--- src/rtl/receptor_jogada_esp.sv ---
// 8N1 UART receiver plus ASCII move-frame parser ("e4\n", 'T') feeding circuito_CL.
// Emits single-cycle temJogada/fimT pulses one cycle after the mid-stop-bit sample.
module receptor_jogada_esp #(
   parameter int CLKS_POR_BIT = 434
) (
   input  logic       clock,
   input  logic       reset,
   input  logic       rx,
   output logic [2:0] jogadaFileira,
   output logic [2:0] jogadaColuna,
   output logic       temJogada,
   output logic       fimT,
   output logic       db_erro,
   output logic [3:0] db_estado
);

   localparam int MEIO = CLKS_POR_BIT / 2;
   localparam int CW   = $clog2(CLKS_POR_BIT);

   typedef enum logic [1:0] {Ocioso = 2'd0, Inicio = 2'd1, Dados = 2'd2, Parada = 2'd3} tipoEstadoRx;
   typedef enum logic [1:0] {EsperaCol = 2'd0, EsperaLin = 2'd1, EsperaFim = 2'd2} tipoEstadoPar;

   logic          rxMeta, rxSync;
   tipoEstadoRx   estadoRx, estadoRxD;
   logic [CW-1:0] clkCnt, clkCntD;
   logic [2:0]    bitCnt, bitCntD;
   logic [7:0]    shiftReg, shiftD;
   logic          byteOk, erroQuadro;

   tipoEstadoPar  estadoPar, estadoParD;
   logic [2:0]    col, colD, lin, linD;
   logic [2:0]    filD, colOutD;
   logic          temD, fimD, erroD;
   logic [7:0]    offCol, offLin;
   logic          ehColuna, ehLinha;

   always_ff @(posedge clock or posedge reset) begin
      if (reset) begin
         rxMeta   <= 1'b1;
         rxSync   <= 1'b1;
         estadoRx <= Ocioso;
         clkCnt   <= '0;
         bitCnt   <= '0;
         shiftReg <= 8'hFF;
      end else begin
         rxMeta   <= rx;
         rxSync   <= rxMeta;
         estadoRx <= estadoRxD;
         clkCnt   <= clkCntD;
         bitCnt   <= bitCntD;
         shiftReg <= shiftD;
      end
   end

   always_comb begin
      estadoRxD  = estadoRx;
      clkCntD    = clkCnt;
      bitCntD    = bitCnt;
      shiftD     = shiftReg;
      byteOk     = 1'b0;
      erroQuadro = 1'b0;
      unique case (estadoRx)
         Ocioso: begin
            if (!rxSync) begin
               estadoRxD = Inicio;
               clkCntD   = '0;
               bitCntD   = '0;
            end
         end
         Inicio: begin
            if (clkCnt == CW'(MEIO - 1)) begin
               clkCntD   = '0;
               estadoRxD = rxSync ? Ocioso : Dados;
            end else begin
               clkCntD = clkCnt + 1'b1;
            end
         end
         Dados: begin
            if (clkCnt == CW'(CLKS_POR_BIT - 1)) begin
               clkCntD = '0;
               shiftD  = {rxSync, shiftReg[7:1]};
               bitCntD = bitCnt + 3'd1;
               if (bitCnt == 3'd7) estadoRxD = Parada;
            end else begin
               clkCntD = clkCnt + 1'b1;
            end
         end
         Parada: begin
            if (clkCnt == CW'(CLKS_POR_BIT - 1)) begin
               clkCntD   = '0;
               estadoRxD = Ocioso;
               byteOk    = rxSync;
               erroQuadro = !rxSync;
            end else begin
               clkCntD = clkCnt + 1'b1;
            end
         end
      endcase
   end

   // Offsets from 'a' and '1'; only the low 3 bits matter once range-checked.
   assign offCol   = shiftReg - 8'h61;
   assign offLin   = shiftReg - 8'h31;
   assign ehColuna = (shiftReg >= 8'h61) && (shiftReg <= 8'h68);
   assign ehLinha  = (shiftReg >= 8'h31) && (shiftReg <= 8'h38);

   always_ff @(posedge clock or posedge reset) begin
      if (reset) begin
         estadoPar     <= EsperaCol;
         col           <= '0;
         lin           <= '0;
         jogadaFileira <= '0;
         jogadaColuna  <= '0;
         temJogada     <= 1'b0;
         fimT          <= 1'b0;
         db_erro       <= 1'b0;
      end else begin
         estadoPar     <= estadoParD;
         col           <= colD;
         lin           <= linD;
         jogadaFileira <= filD;
         jogadaColuna  <= colOutD;
         temJogada     <= temD;
         fimT          <= fimD;
         db_erro       <= erroD;
      end
   end

   always_comb begin
      estadoParD = estadoPar;
      colD       = col;
      linD       = lin;
      filD       = jogadaFileira;
      colOutD    = jogadaColuna;
      temD       = 1'b0;
      fimD       = 1'b0;
      erroD      = db_erro;
      if (erroQuadro) begin
         erroD      = 1'b1;
         estadoParD = EsperaCol;
      end else if (byteOk) begin
         if (shiftReg == 8'h54) begin
            fimD       = 1'b1;
            estadoParD = EsperaCol;
         end else begin
            unique case (estadoPar)
               EsperaCol: begin
                  if (ehColuna) begin
                     colD       = offCol[2:0];
                     estadoParD = EsperaLin;
                  end else if (shiftReg != 8'h0A && shiftReg != 8'h0D) begin
                     erroD = 1'b1;
                  end
               end
               EsperaLin: begin
                  if (ehLinha) begin
                     linD       = offLin[2:0];
                     estadoParD = EsperaFim;
                  end else begin
                     erroD      = 1'b1;
                     estadoParD = EsperaCol;
                  end
               end
               EsperaFim: begin
                  if (shiftReg == 8'h0A) begin
                     colOutD    = col;
                     filD       = lin;
                     temD       = 1'b1;
                     erroD      = 1'b0;
                     estadoParD = EsperaCol;
                  end else if (shiftReg != 8'h0D) begin
                     erroD      = 1'b1;
                     estadoParD = EsperaCol;
                  end
               end
               default: estadoParD = EsperaCol;
            endcase
         end
      end
   end

   assign db_estado = {estadoRx, estadoPar};

endmodule

--- config.mk ---
export PLATFORM = asap7
export DESIGN_NAME = receptor_jogada_esp
export DESIGN_NICKNAME = d
export VERILOG_FILES = /design/src/rtl/receptor_jogada_esp.sv
export SDC_FILE = /design/constraint.sdc
export NUM_CORES = 1
export LEC_CHECK = 0
export ABC_AREA = 0
export BUFFER_PORTS_ARGS = -buffer_cell BUFx2_ASAP7_75t_R
export CORE_MARGIN = 1.5
export CORE_UTILIZATION = 26
export CORNER = TC
export DETAILED_ROUTE_END_ITERATION = 8
export PLACE_DENSITY = 0.52
export SYNTH_ARGS = -nofsm -noshare
export SYNTH_HDL_FRONTEND = slang
export SYNTH_SLANG_ARGS = --single-unit
--- constraint.sdc ---
# times in ps, capacitances in fF
create_clock -name clock -period 550 [get_ports clock]
set_input_delay 110 -clock clock [delete_from_list [all_inputs] [get_ports clock]]
set_output_delay 110 -clock clock [all_outputs]
set_load 2 [all_outputs]
==> results.sh, run 1 <==
export IMPL_run_status="finished clean"
export IMPL_cp_startpoint="clkCnt[8]$_DFFE_PP0P_"
export IMPL_setup_slack_ps=187
export IMPL_synth_simple_area_share=0.280
export IMPL_tritoncts="built"
export IMPL_placement_cell_area_um2=36.7
export IMPL_ff_to_ff_end="jogadaColuna[0]$_DFFE_PP0P_"
export IMPL_netlist_area_um2=32.0
export IMPL_fp_dieArea_um2=199
export IMPL_worst_hold_class="flip-flop to flip-flop"
export IMPL_cts_made_buffers=5
export IMPL_via_count=2089
export IMPL_summed_negative_setup_slack_over_all_endpoints_ps=0
export IMPL_fillerInstances=585
export IMPL_first_iter_violations=58
export IMPL_chipWidth_um=14.1
export IMPL_cp_start_kind="flip-flop"
export IMPL_route_layer_m2_wl_um=247
export IMPL_wl_m4_um=25
export IMPL_post_synth_fa_ha_maj_area_fraction=0
export IMPL_place_ws_ps=192
export IMPL_cts_repair_resize_count=0
export IMPL_place_gp_congestion=0.521
export IMPL_reg2reg_setup_slack_ps=187
export IMPL_final_period_utilization=0.660
export IMPL_synth_cell_types=28
export IMPL_tightest_slew_ps=196
export IMPL_power_per_cell_area_nw_per_um2=2930
export IMPL_cts_hold_repair_buffers=0
export IMPL_topRoutingLayerUsed="M5"
export IMPL_worstSetupEndpoint="jogadaColuna[0]$_DFFE_PP0P_"
export IMPL_io_buffers=15
export IMPL_diodes=0
export IMPL_power_static_leakage_uw=0.0282
export IMPL_ports_placed_on_the_boundary=16
export IMPL_grt_start_max_net_pins=42
export IMPL_maxClockFrequency_mhz=2750
export IMPL_finalHoldViolations=0
export IMPL_fin_crit_ps=363
export IMPL_ys_seq_elements=41
export IMPL_detail_route_wirelength_um=557
export IMPL_yosysSeqAreaShare=0.486
export IMPL_rsz0062_at_grt="false"
export IMPL_final_report_setup_violation_count=0
export IMPL_cts_root_buffer_cell="BUFx4"
export IMPL_max_cap_viols=0
export IMPL_final_max_slew_viol_count=0
export IMPL_latest_clock_arrival_within_the_worst_skew_pair_ps=57
export IMPL_final_area_um2=37.6
export IMPL_ys_warn_count=1
export IMPL_grt_usage=0.0352
export IMPL_crit_path_max_fanout=6
export IMPL_overall_die_height_um=14.1
export IMPL_fin_cells=358
export IMPL_syn_area_per_cell_um2=0.145
export IMPL_route_detailed_vias_per_inst=5.84
export IMPL_ir_drop_uv=1110
export IMPL_initial_utilization=0.268
export IMPL_cp_arrival_ps=404
export IMPL_numClockSinks=41
export IMPL_synth_compound_area_share=0.136
export IMPL_cts_reportedPaths_clkPinSlew_ps=25
export IMPL_finClkSkew_ps=3.38
export IMPL_register_area_um2=15.5
export IMPL_post_route_cells_drive_above_1_share=0.237
export IMPL_detailedPlacementHpwl_um=416
export IMPL_synth_comb_area_leader="simple AND/OR/NAND/NOR gates"
export IMPL_first_global_vias=1945
export IMPL_core_area_um2=120
export IMPL_multi_input_area_um2=14.4
export IMPL_r2r_cells=6
export IMPL_cts_max_level=2
export IMPL_route_m3_wl_um=276
export IMPL_final_cell_mix="DFFASRHQNx1, TIEHIx1, INVx1"
export IMPL_crit_type="flip-flop to flip-flop"
export IMPL_worst_ep_required_time_ps=591
export IMPL_row_count=40
export IMPL_wire_length_of_the_first_global_routing_pass_um=925
export IMPL_placed_cells_incl_taps=350
export IMPL_area_growth_syn_to_layout_pct=17.4
export IMPL_max_slew_headroom=0.389
export IMPL_setup_worst_path_end_class="flip-flop"
export IMPL_drtAntennaViolNets=0
export IMPL_wl_per_cell_um=1.56
export IMPL_postCtsSetupRepairBufs=0
export IMPL_drt_pass1_iter_count=2
export IMPL_num_nets_final=280
export IMPL_synthXorXnorAreaFrac=0.0351
export IMPL_regToRegStartpoint="clkCnt[8]$_DFFE_PP0P_"
export IMPL_synth_cells=221
export IMPL_clk_buf_depth=2
export IMPL_global_route_overflow_total=0
export IMPL_residual_drc_count=0
==> worst max-delay path: stages, from the launching register on <==
cell	delay, ps
DFFASRHQNx1	79
OR3x1	36
OR5x1	67
OR5x1	88
OR2x2	42
NAND2x1	11
OA21x2	23
==> worst min path at each step <==
stage / start / end / slack [ps] / cells after the start
after global placement: rxMeta$_DFF_PP1_ / rxSync$_DFF_PP1_ / 47 / 1
after global routing: rx / rxMeta$_DFF_PP1_ / 48 / 1
after CTS: rxMeta$_DFF_PP1_ / rxSync$_DFF_PP1_ / 47 / 1
final: rxMeta$_DFF_PP1_ / rxSync$_DFF_PP1_ / 46 / 1
after floorplan: rxMeta$_DFF_PP1_ / rxSync$_DFF_PP1_ / 47 / 1
after detailed placement: rxMeta$_DFF_PP1_ / rxSync$_DFF_PP1_ / 48 / 1
==> sequential cells by signal, summed over array words and instances (netlist names) <==
name           flops
lin                3
clkCnt             9
db_erro            1
rxSync             1
col                3
temJogada          1
shiftReg           8
jogadaFileira      3
fimT               1
estadoPar          2
estadoRx           2
rxMeta             1
jogadaColuna       3
bitCnt             3
==> per-stage QoR <==
step | power [uW] | utilization | hold slack, ps
3_5_place_dp | 56.6 | 0.307 | 48.0
5_1_grt | 114 | 0.314 | 47.9
4_1_cts | 111 | 0.314 | 47.3
2_1_floorplan | 55.9 | - | 46.6
6_report | 110 | 0.314 | 46.4
3_3_place_gp | 56.6 | 0.307 | 47.4
==> synthesized netlist by cell type <==
cell         count  share of area
AO21x1           7          0.019
OR2x4            1         0.0036
OR5x1            5          0.018
AND4x1           3         0.0096
DFFASRHQNx1     41           0.49
NAND2x1         24          0.066
AOI21x1          1         0.0036
AND3x1          12          0.033
AOI211x1         3          0.016
BUFx2            4         0.0091
AO21x2           1         0.0032
XOR2x2           2          0.010
XNOR2x2          5          0.025
OAI21x1          8          0.029
OA21x2          19          0.061
NOR2x2           1         0.0046
BUFx3            2         0.0055
OR2x2            2         0.0055
OR3x1           15          0.041
NAND3x1          2          0.010
AO32x1           1         0.0036
NOR2x1           6          0.016
INVx1           35          0.048
OR4x1            9          0.029
AND2x2           8          0.022
AND4x2           1         0.0036
NOR3x2           2          0.018
TIEHIx1          1         0.0014
==> area by class of cell <==
class | instances | share of cell area
multi-input cells | 138 | 0.384
tie cells | 41 | 0.0477
well taps | 80 | 0.0621
clock buffers | 6 | 0.0182
clock inverters | 2 | 0.00427
repair buffers | 15 | 0.0291
inverters | 35 | 0.0411
flip-flops and latches | 41 | 0.414
==> per-layer routing <==
layer,global-route usage,up-vias
M4,0.0116,12
M7,0,-
M6,0,0
M2,0.0821,1211
M3,0.0706,60
M5,0.00658,0
M1,-,806
==> logic make-up (layout without fill, tap and decap cells) <==
group	count (synthesis)	in the layout
buf+inv	41	58
simple gates	91	91
flops	41	41
compound gates	40	40
other cells	1	41
xor+xnor	7	7
==> where the power goes <==
group | internal, uW | switching, uW
clock | 24.2 | 30.8
combinational | 0.247 | 3.99
sequential | 50.4 | 0.227
Power figures use the tool's default switching activity.
==> inputs of run 2 (changes only) <==
ABC_AREA = 1   (was 0)
clock period = 350 ps   (was 550 ps; I/O delays follow)
==> run 2 against run 1 <==
Against the previous run:
- global-route usage barely moved
- hold slack got worse by 35 ps
- register-to-register slack got worse by 150 ps
- fmax rose by 16%
==> results.sh, run 2 <==
export IMPL_run_status="finished clean"
export IMPL_crit_path_top_delay_cell="DFFASRHQNx1"
export IMPL_ys_seq_elements=41
export IMPL_synth_cells=259
export IMPL_overall_die_height_um=14.8
export IMPL_regMostFlops="clkCnt"
export IMPL_placement_cell_area_um2=41.2
export IMPL_post_synth_main_area_contributors="DFFASRHQNx1, OAI21x1, NOR2x1"
export IMPL_ff_to_ff_end="estadoPar[1]$_DFFE_PP0P_"
export IMPL_cts_root_buffer_cell="BUFx4"
export IMPL_regToRegStartpoint="clkCnt[1]$_DFFE_PP0P_"
export IMPL_core_area_um2=137
export IMPL_tritoncts="built"
export IMPL_most_frequent_cell_after_synthesis="DFFASRHQNx1"
export IMPL_clk_buf_depth=2
export IMPL_route_detailed_vias_per_inst=5.48
export IMPL_via_count=2225
export IMPL_timing_critical_path_cells="INVx3 -> NOR2x1 -> NAND3x1 -> NOR2x1 -> NAND2x1 -> AOI21x1 -> INVx1 -> OAI21x1 -> NAND2x1"
export IMPL_post_route_cells_drive_above_1_share=0.191
export IMPL_power_static_leakage_uw=0.0326
export IMPL_rsz0062_at_grt="false"
export IMPL_hold_path_end="rxMeta$_DFF_PP1_"
export IMPL_finClkSkew_ps=2.95
export IMPL_final_cell_mix="DFFASRHQNx1, TIEHIx1, INVx1"
export IMPL_cp_start_kind="flip-flop"
export IMPL_residual_drc_count=0
export IMPL_timing_critical_path_slowest_cell_delay_ps=78
export IMPL_power_per_cell_area_nw_per_um2=4130
export IMPL_min_path_cells=1
export IMPL_first_iter_violations=36
export IMPL_cts_reportedPaths_clkPinSlew_ps=24
export IMPL_crit_path_max_fanout=7
export IMPL_fin_crit_ps=312
export IMPL_synth_top_cell_area_share=0.428
export IMPL_yosysSeqAreaShare=0.428
export IMPL_numClockSinks=41
export IMPL_synth_largest_area_cell="DFFASRHQNx1"
export IMPL_r2r_cells=9
export IMPL_detail_route_wirelength_um=585
export IMPL_first_global_vias=2112
export IMPL_synth_cell_types=31
export IMPL_worst_hold_class="primary input to flip-flop"
export IMPL_biggestRegsByFlops="clkCnt (9), shiftReg (8)"
export IMPL_worst_path_buf_inv=2
export IMPL_ir_drop_uv=1500
export IMPL_maxClockFrequency_mhz=3200
export IMPL_initial_utilization=0.265
export IMPL_cts_hold_repair_buffers=0
export IMPL_setup_worst_path_end_class="flip-flop"
export IMPL_grt_start_max_net_pins=26
export IMPL_ys_warn_count=1
export IMPL_max_cap_viols=0
export IMPL_drt_pass1_iter_count=3
export IMPL_row_count=43
export IMPL_area_growth_syn_to_layout_pct=15.9
export IMPL_postSynth_asyncResetShare=1.00
export IMPL_summed_negative_setup_slack_over_all_endpoints_ps=0
export IMPL_fin_cells=406
export IMPL_most_used_flip_flop_cell_after_synthesis="DFFASRHQNx1"
export IMPL_holdCritStartpoint="rx"
export IMPL_final_period_utilization=0.893
export IMPL_netlist_area_um2=36.3
export IMPL_finalHoldViolations=0
export IMPL_fp_dieArea_um2=219
export IMPL_worst_ep_required_time_ps=390
export IMPL_tightest_slew_ps=126
export IMPL_final_area_um2=42.0
export IMPL_global_route_overflow_total=0
export IMPL_cts_repair_resize_count=0
export IMPL_latest_clock_arrival_within_the_worst_skew_pair_ps=57
export IMPL_syn_area_per_cell_um2=0.140
export IMPL_wire_length_of_the_first_global_routing_pass_um=988
export IMPL_holdWs_ps=10.9
export IMPL_diodes=0
export IMPL_num_nets_final=322
export IMPL_drtAntennaViolNets=0
export IMPL_final_max_slew_viol_count=0
export IMPL_grt_usage=0.0349
export IMPL_critPathTopFamily="simple AND/OR/NAND/NOR gates"
export IMPL_chipWidth_um=14.8
export IMPL_reg2reg_setup_slack_ps=38
export IMPL_largest_register_ffs=9
export IMPL_postCtsSetupRepairBufs=0
export IMPL_crit_type="flip-flop to flip-flop"
export IMPL_final_report_setup_violation_count=0
export IMPL_ports_placed_on_the_boundary=16
export IMPL_max_slew_headroom=0.605
export IMPL_netlist_top_cells_count="DFFASRHQNx1, INVx1, NOR2x1, NAND2x1, OAI21x1"
export IMPL_io_buffers=15
export IMPL_detailedPlacementHpwl_um=457
export IMPL_cts_made_buffers=5
export IMPL_cts_max_level=2
export IMPL_power_uw=174
export IMPL_place_gp_congestion=0.518
export IMPL_cp_arrival_ps=353
export IMPL_placed_cells_incl_taps=398
export IMPL_wl_per_cell_um=1.44
[run 2: cell count changes after synthesis, moves of 9 or more]
cell     delta
OR3x1      -12
OAI21x1    +14
NOR2x1     +21
AO21x1      +9
NOR3x1     +10
OA21x2     -13
[run 2: how the worst max path moves through the flow]
stage                                  startpoint                     endpoint  slack [ps]  cells past startpoint
after floorplan           shiftReg[6]$_DFFE_PP1P_  jogadaColuna[0]$_DFFE_PP0P_          55                     10
after global placement           rxSync$_DFF_PP1_        clkCnt[8]$_DFFE_PP0P_          45                      7
after detailed placement    clkCnt[1]$_DFFE_PP0P_     estadoPar[1]$_DFFE_PP0P_          37                      9
after CTS                   clkCnt[1]$_DFFE_PP0P_     estadoPar[1]$_DFFE_PP0P_          37                      9
after global routing        clkCnt[1]$_DFFE_PP0P_     estadoPar[1]$_DFFE_PP0P_          20                      9
final                       clkCnt[1]$_DFFE_PP0P_     estadoPar[1]$_DFFE_PP0P_          38                      9
[run 2: worst register-to-register path: cells and delay by family (launching register included)]
kind / cells / stage delay (ps)
simple gates: 5 / 136
flops: 1 / 78
buf+inv: 2 / 41
compound gates: 2 / 41
[run 2: layout make-up]
type	count	area (um2)
multi-input cells	167	17.8
tie cells	41	1.79
well taps	86	2.51
flip-flops and latches	41	15.5
clock inverters	2	0.160
repair buffers	20	1.53
clock buffers	6	0.685
fillers	662	94.6
inverters	43	2.04
[run 2: kinds of logic after synthesis]
| logic type | synth area share |
|---|---|
| AND/OR/NAND/NOR | 0.311 |
| AO/OA/AOI/OAI | 0.153 |
| buffers and inverters | 0.0800 |
| flip-flops | 0.428 |
| XOR/XNOR | 0.0265 |
| other | 0.00121 |
[run 2: metrics by stage]
step,util,worst slack (ps)
after floorplan,-,55.4
after global placement,0.301,44.8
final,0.308,37.6
after detailed placement,0.301,37.3
after global routing,0.308,19.7
after CTS,0.308,36.8
[run 2: layer usage]
layer / share of wire / up-vias / track usage / wire length (um)
M6: 0 / 0 / 0 / 0
M7: 0 / - / 0 / 0
M1: - / 907 / - / -
M3: 0.49 / 46 / 0.0670 / 286
M5: 0.019 / 0 / 0.00779 / 11
M2: 0.44 / 1260 / 0.0818 / 257
M4: 0.051 / 12 / 0.0137 / 30
[run 2: where the power goes]
| part | internal [uW] | switching (uW) |
|---|---|---|
| Combinational | 0.878 | 6.66 |
| Sequential | 79.2 | 0.534 |
| Clock | 38.0 | 48.2 |
==> inputs of run 3 (changes only) <==
CORE_ASPECT_RATIO = 0.6   (was default)
CORE_UTILIZATION = 45   (was 26)
PLACE_DENSITY = 0.73   (was 0.52)
==> run 3 against run 2 <==
Against the previous run:
- clock skew grew 1.2 ps
- hold slack gained 1.1 ps
- largest power group unchanged
- final cell count shrank 8.9%
- count of clock-buffer cells in the layout is the same
- design area shrank 2.5%
- critical path depth shrank 2
- sequential cell count is the same
- first-iteration DRC count shrank 2.8%
- clock power shrank 5.1%
- fmax grew 3.1%
- global-route usage grew 1.9 points
- die area shrank 34%
==> results.sh, run 3 (synthesis gave the netlist of run 2 again) <==
export IMPL_cts_max_level=2
export IMPL_worst_ep_required_time_ps=391
export IMPL_worst_path_buf_inv=2
export IMPL_place_gp_congestion=0.517
export IMPL_max_cap_viols=0
export IMPL_route_detailed_vias_per_inst=6.27
export IMPL_route_m3_wl_um=230
export IMPL_summed_negative_setup_slack_over_all_endpoints_ps=0
export IMPL_core_area_um2=78.0
export IMPL_final_period_utilization=0.865
export IMPL_final_area_um2=41.0
export IMPL_finalHoldViolations=0
export IMPL_first_global_vias=2108
export IMPL_crit_path_max_fanout=8
export IMPL_setup_worst_path_end_class="flip-flop"
export IMPL_global_route_overflow_total=0
export IMPL_placement_cell_area_um2=40.2
export IMPL_tightest_slew_ps=138
export IMPL_ir_drop_uv=1430
export IMPL_rsz0062_at_grt="false"
export IMPL_cts_root_buffer_cell="BUFx4"
export IMPL_maxClockFrequency_mhz=3300
export IMPL_crit_type="flip-flop to flip-flop"
export IMPL_diodes=0
export IMPL_fp_dieArea_um2=145
export IMPL_fin_crit_ps=303
export IMPL_cts_made_buffers=5
export IMPL_post_route_cells_drive_above_1_share=0.191
export IMPL_regMostFlops="clkCnt"
export IMPL_final_report_setup_violation_count=0
export IMPL_crit_path_frequent_cell="AND3x1"
export IMPL_initial_utilization=0.465
export IMPL_row_count=25
export IMPL_timing_critical_path_cells="INVx6 -> AND3x1 -> INVx1 -> AND3x1 -> AND3x1 -> XOR2x2 -> NOR2x2"
export IMPL_detail_route_wirelength_um=585
export IMPL_wl_m4_um=59
export IMPL_final_max_slew_viol_count=0
export IMPL_clk_buf_depth=2
export IMPL_largest_register_ffs=9
export IMPL_power_per_cell_area_nw_per_um2=4130
export IMPL_crit_path_top_delay_cell="DFFASRHQNx1"
export IMPL_cts_repair_resize_count=0
export IMPL_drt_pass1_iter_count=2
export IMPL_ports_placed_on_the_boundary=16
export IMPL_cp_start_kind="flip-flop"
export IMPL_residual_drc_count=0
export IMPL_cts_reportedPaths_clkPinSlew_ps=23
export IMPL_route_layer_m2_wl_um=283
export IMPL_critPathTopFamily="simple AND/OR/NAND/NOR gates"
export IMPL_wire_length_of_the_first_global_routing_pass_um=1010
export IMPL_first_iter_violations=35
export IMPL_cts_hold_repair_buffers=0
export IMPL_postCtsSetupRepairBufs=0
export IMPL_final_cell_mix="DFFASRHQNx1, TIEHIx1, INVx1"
export IMPL_wl_per_cell_um=1.58
export IMPL_latest_clock_arrival_within_the_worst_skew_pair_ps=57
export IMPL_power_static_leakage_uw=0.0328
export IMPL_grt_start_max_net_pins=27
export IMPL_run_status="finished clean"
export IMPL_overall_die_height_um=9.96
export IMPL_cp_arrival_ps=343
export IMPL_num_nets_final=323
export IMPL_io_buffers=15
export IMPL_detailedPlacementHpwl_um=463
export IMPL_drtAntennaViolNets=0
export IMPL_grt_usage=0.0539
export IMPL_numClockSinks=41
export IMPL_timing_critical_path_slowest_cell_delay_ps=90
export IMPL_max_slew_headroom=0.569
export IMPL_tritoncts="built"
export IMPL_via_count=2321
export IMPL_finClkSkew_ps=4.12
export IMPL_area_growth_syn_to_layout_pct=13.1
export IMPL_biggestRegsByFlops="clkCnt (9), shiftReg (8)"
export IMPL_chipWidth_um=14.6
export IMPL_worst_hold_class="primary input to flip-flop"
export IMPL_holdWs_ps=12.0
==> run 3: changes by cell type in the layout (fill, tap and decap cells not counted) <==
cell,before,now
BUFx3,5,6
INVx3,3,2
==> run 3: per-layer routing <==
metal  track usage  vias up  part of all wire
M1               -      908                 -
M2           0.149     1284              0.48
M7               0        -                 0
M3          0.0831      114              0.39
M4          0.0203       15              0.10
M6               0        0                 0
M5          0.0136        0             0.019
==> run 3: layout make-up <==
| class | instances | area [um2] |
|---|---|---|
| clock buffers | 6 | 0.685 |
| inverters | 43 | 2.04 |
| flip-flops and latches | 41 | 15.5 |
| repair buffers | 21 | 1.62 |
| clock inverters | 1 | 0.0875 |
| multi-input cells | 167 | 17.8 |
| tie cells | 41 | 1.79 |
| fillers | 418 | 37.0 |
| well taps | 50 | 1.46 |
==> run 3: metrics by stage <==
stage	utilization	total power, uW	std cells	setup WS, ps
after floorplan	-	88.5	299	55.4
after global placement	0.516	89.9	363	49.8
after detailed placement	0.516	90.0	363	47.3
after CTS	0.526	171	370	47.9
after global routing	0.526	175	370	32.0
final	0.526	169	370	47.1
==> run 3: report_power, final <==
group,internal (uW),switching [uW],leakage [uW]
combinational,0.880,6.69,0.0258
clock,36.8,45.0,0.000938
sequential,79.3,0.543,0.00603
total,117,52.2,0.0328
==> run 3: path summary, 6_finish.rpt <==
path	slack, ps	cells after the start	end	startpoint
worst min register to register	47	1	rxSync$_DFF_PP1_	rxMeta$_DFF_PP1_
min in group asynchronous	35	2	clkCnt[3]$_DFFE_PP0P_	reset
max in group asynchronous	230	3	jogadaFileira[2]$_DFFE_PP0P_	reset
worst max-delay path	47	7	clkCnt[8]$_DFFE_PP0P_	rxSync$_DFF_PP1_
worst max register to register	47	7	clkCnt[8]$_DFFE_PP0P_	rxSync$_DFF_PP1_
worst min-delay path	12	1	rxMeta$_DFF_PP1_	rx
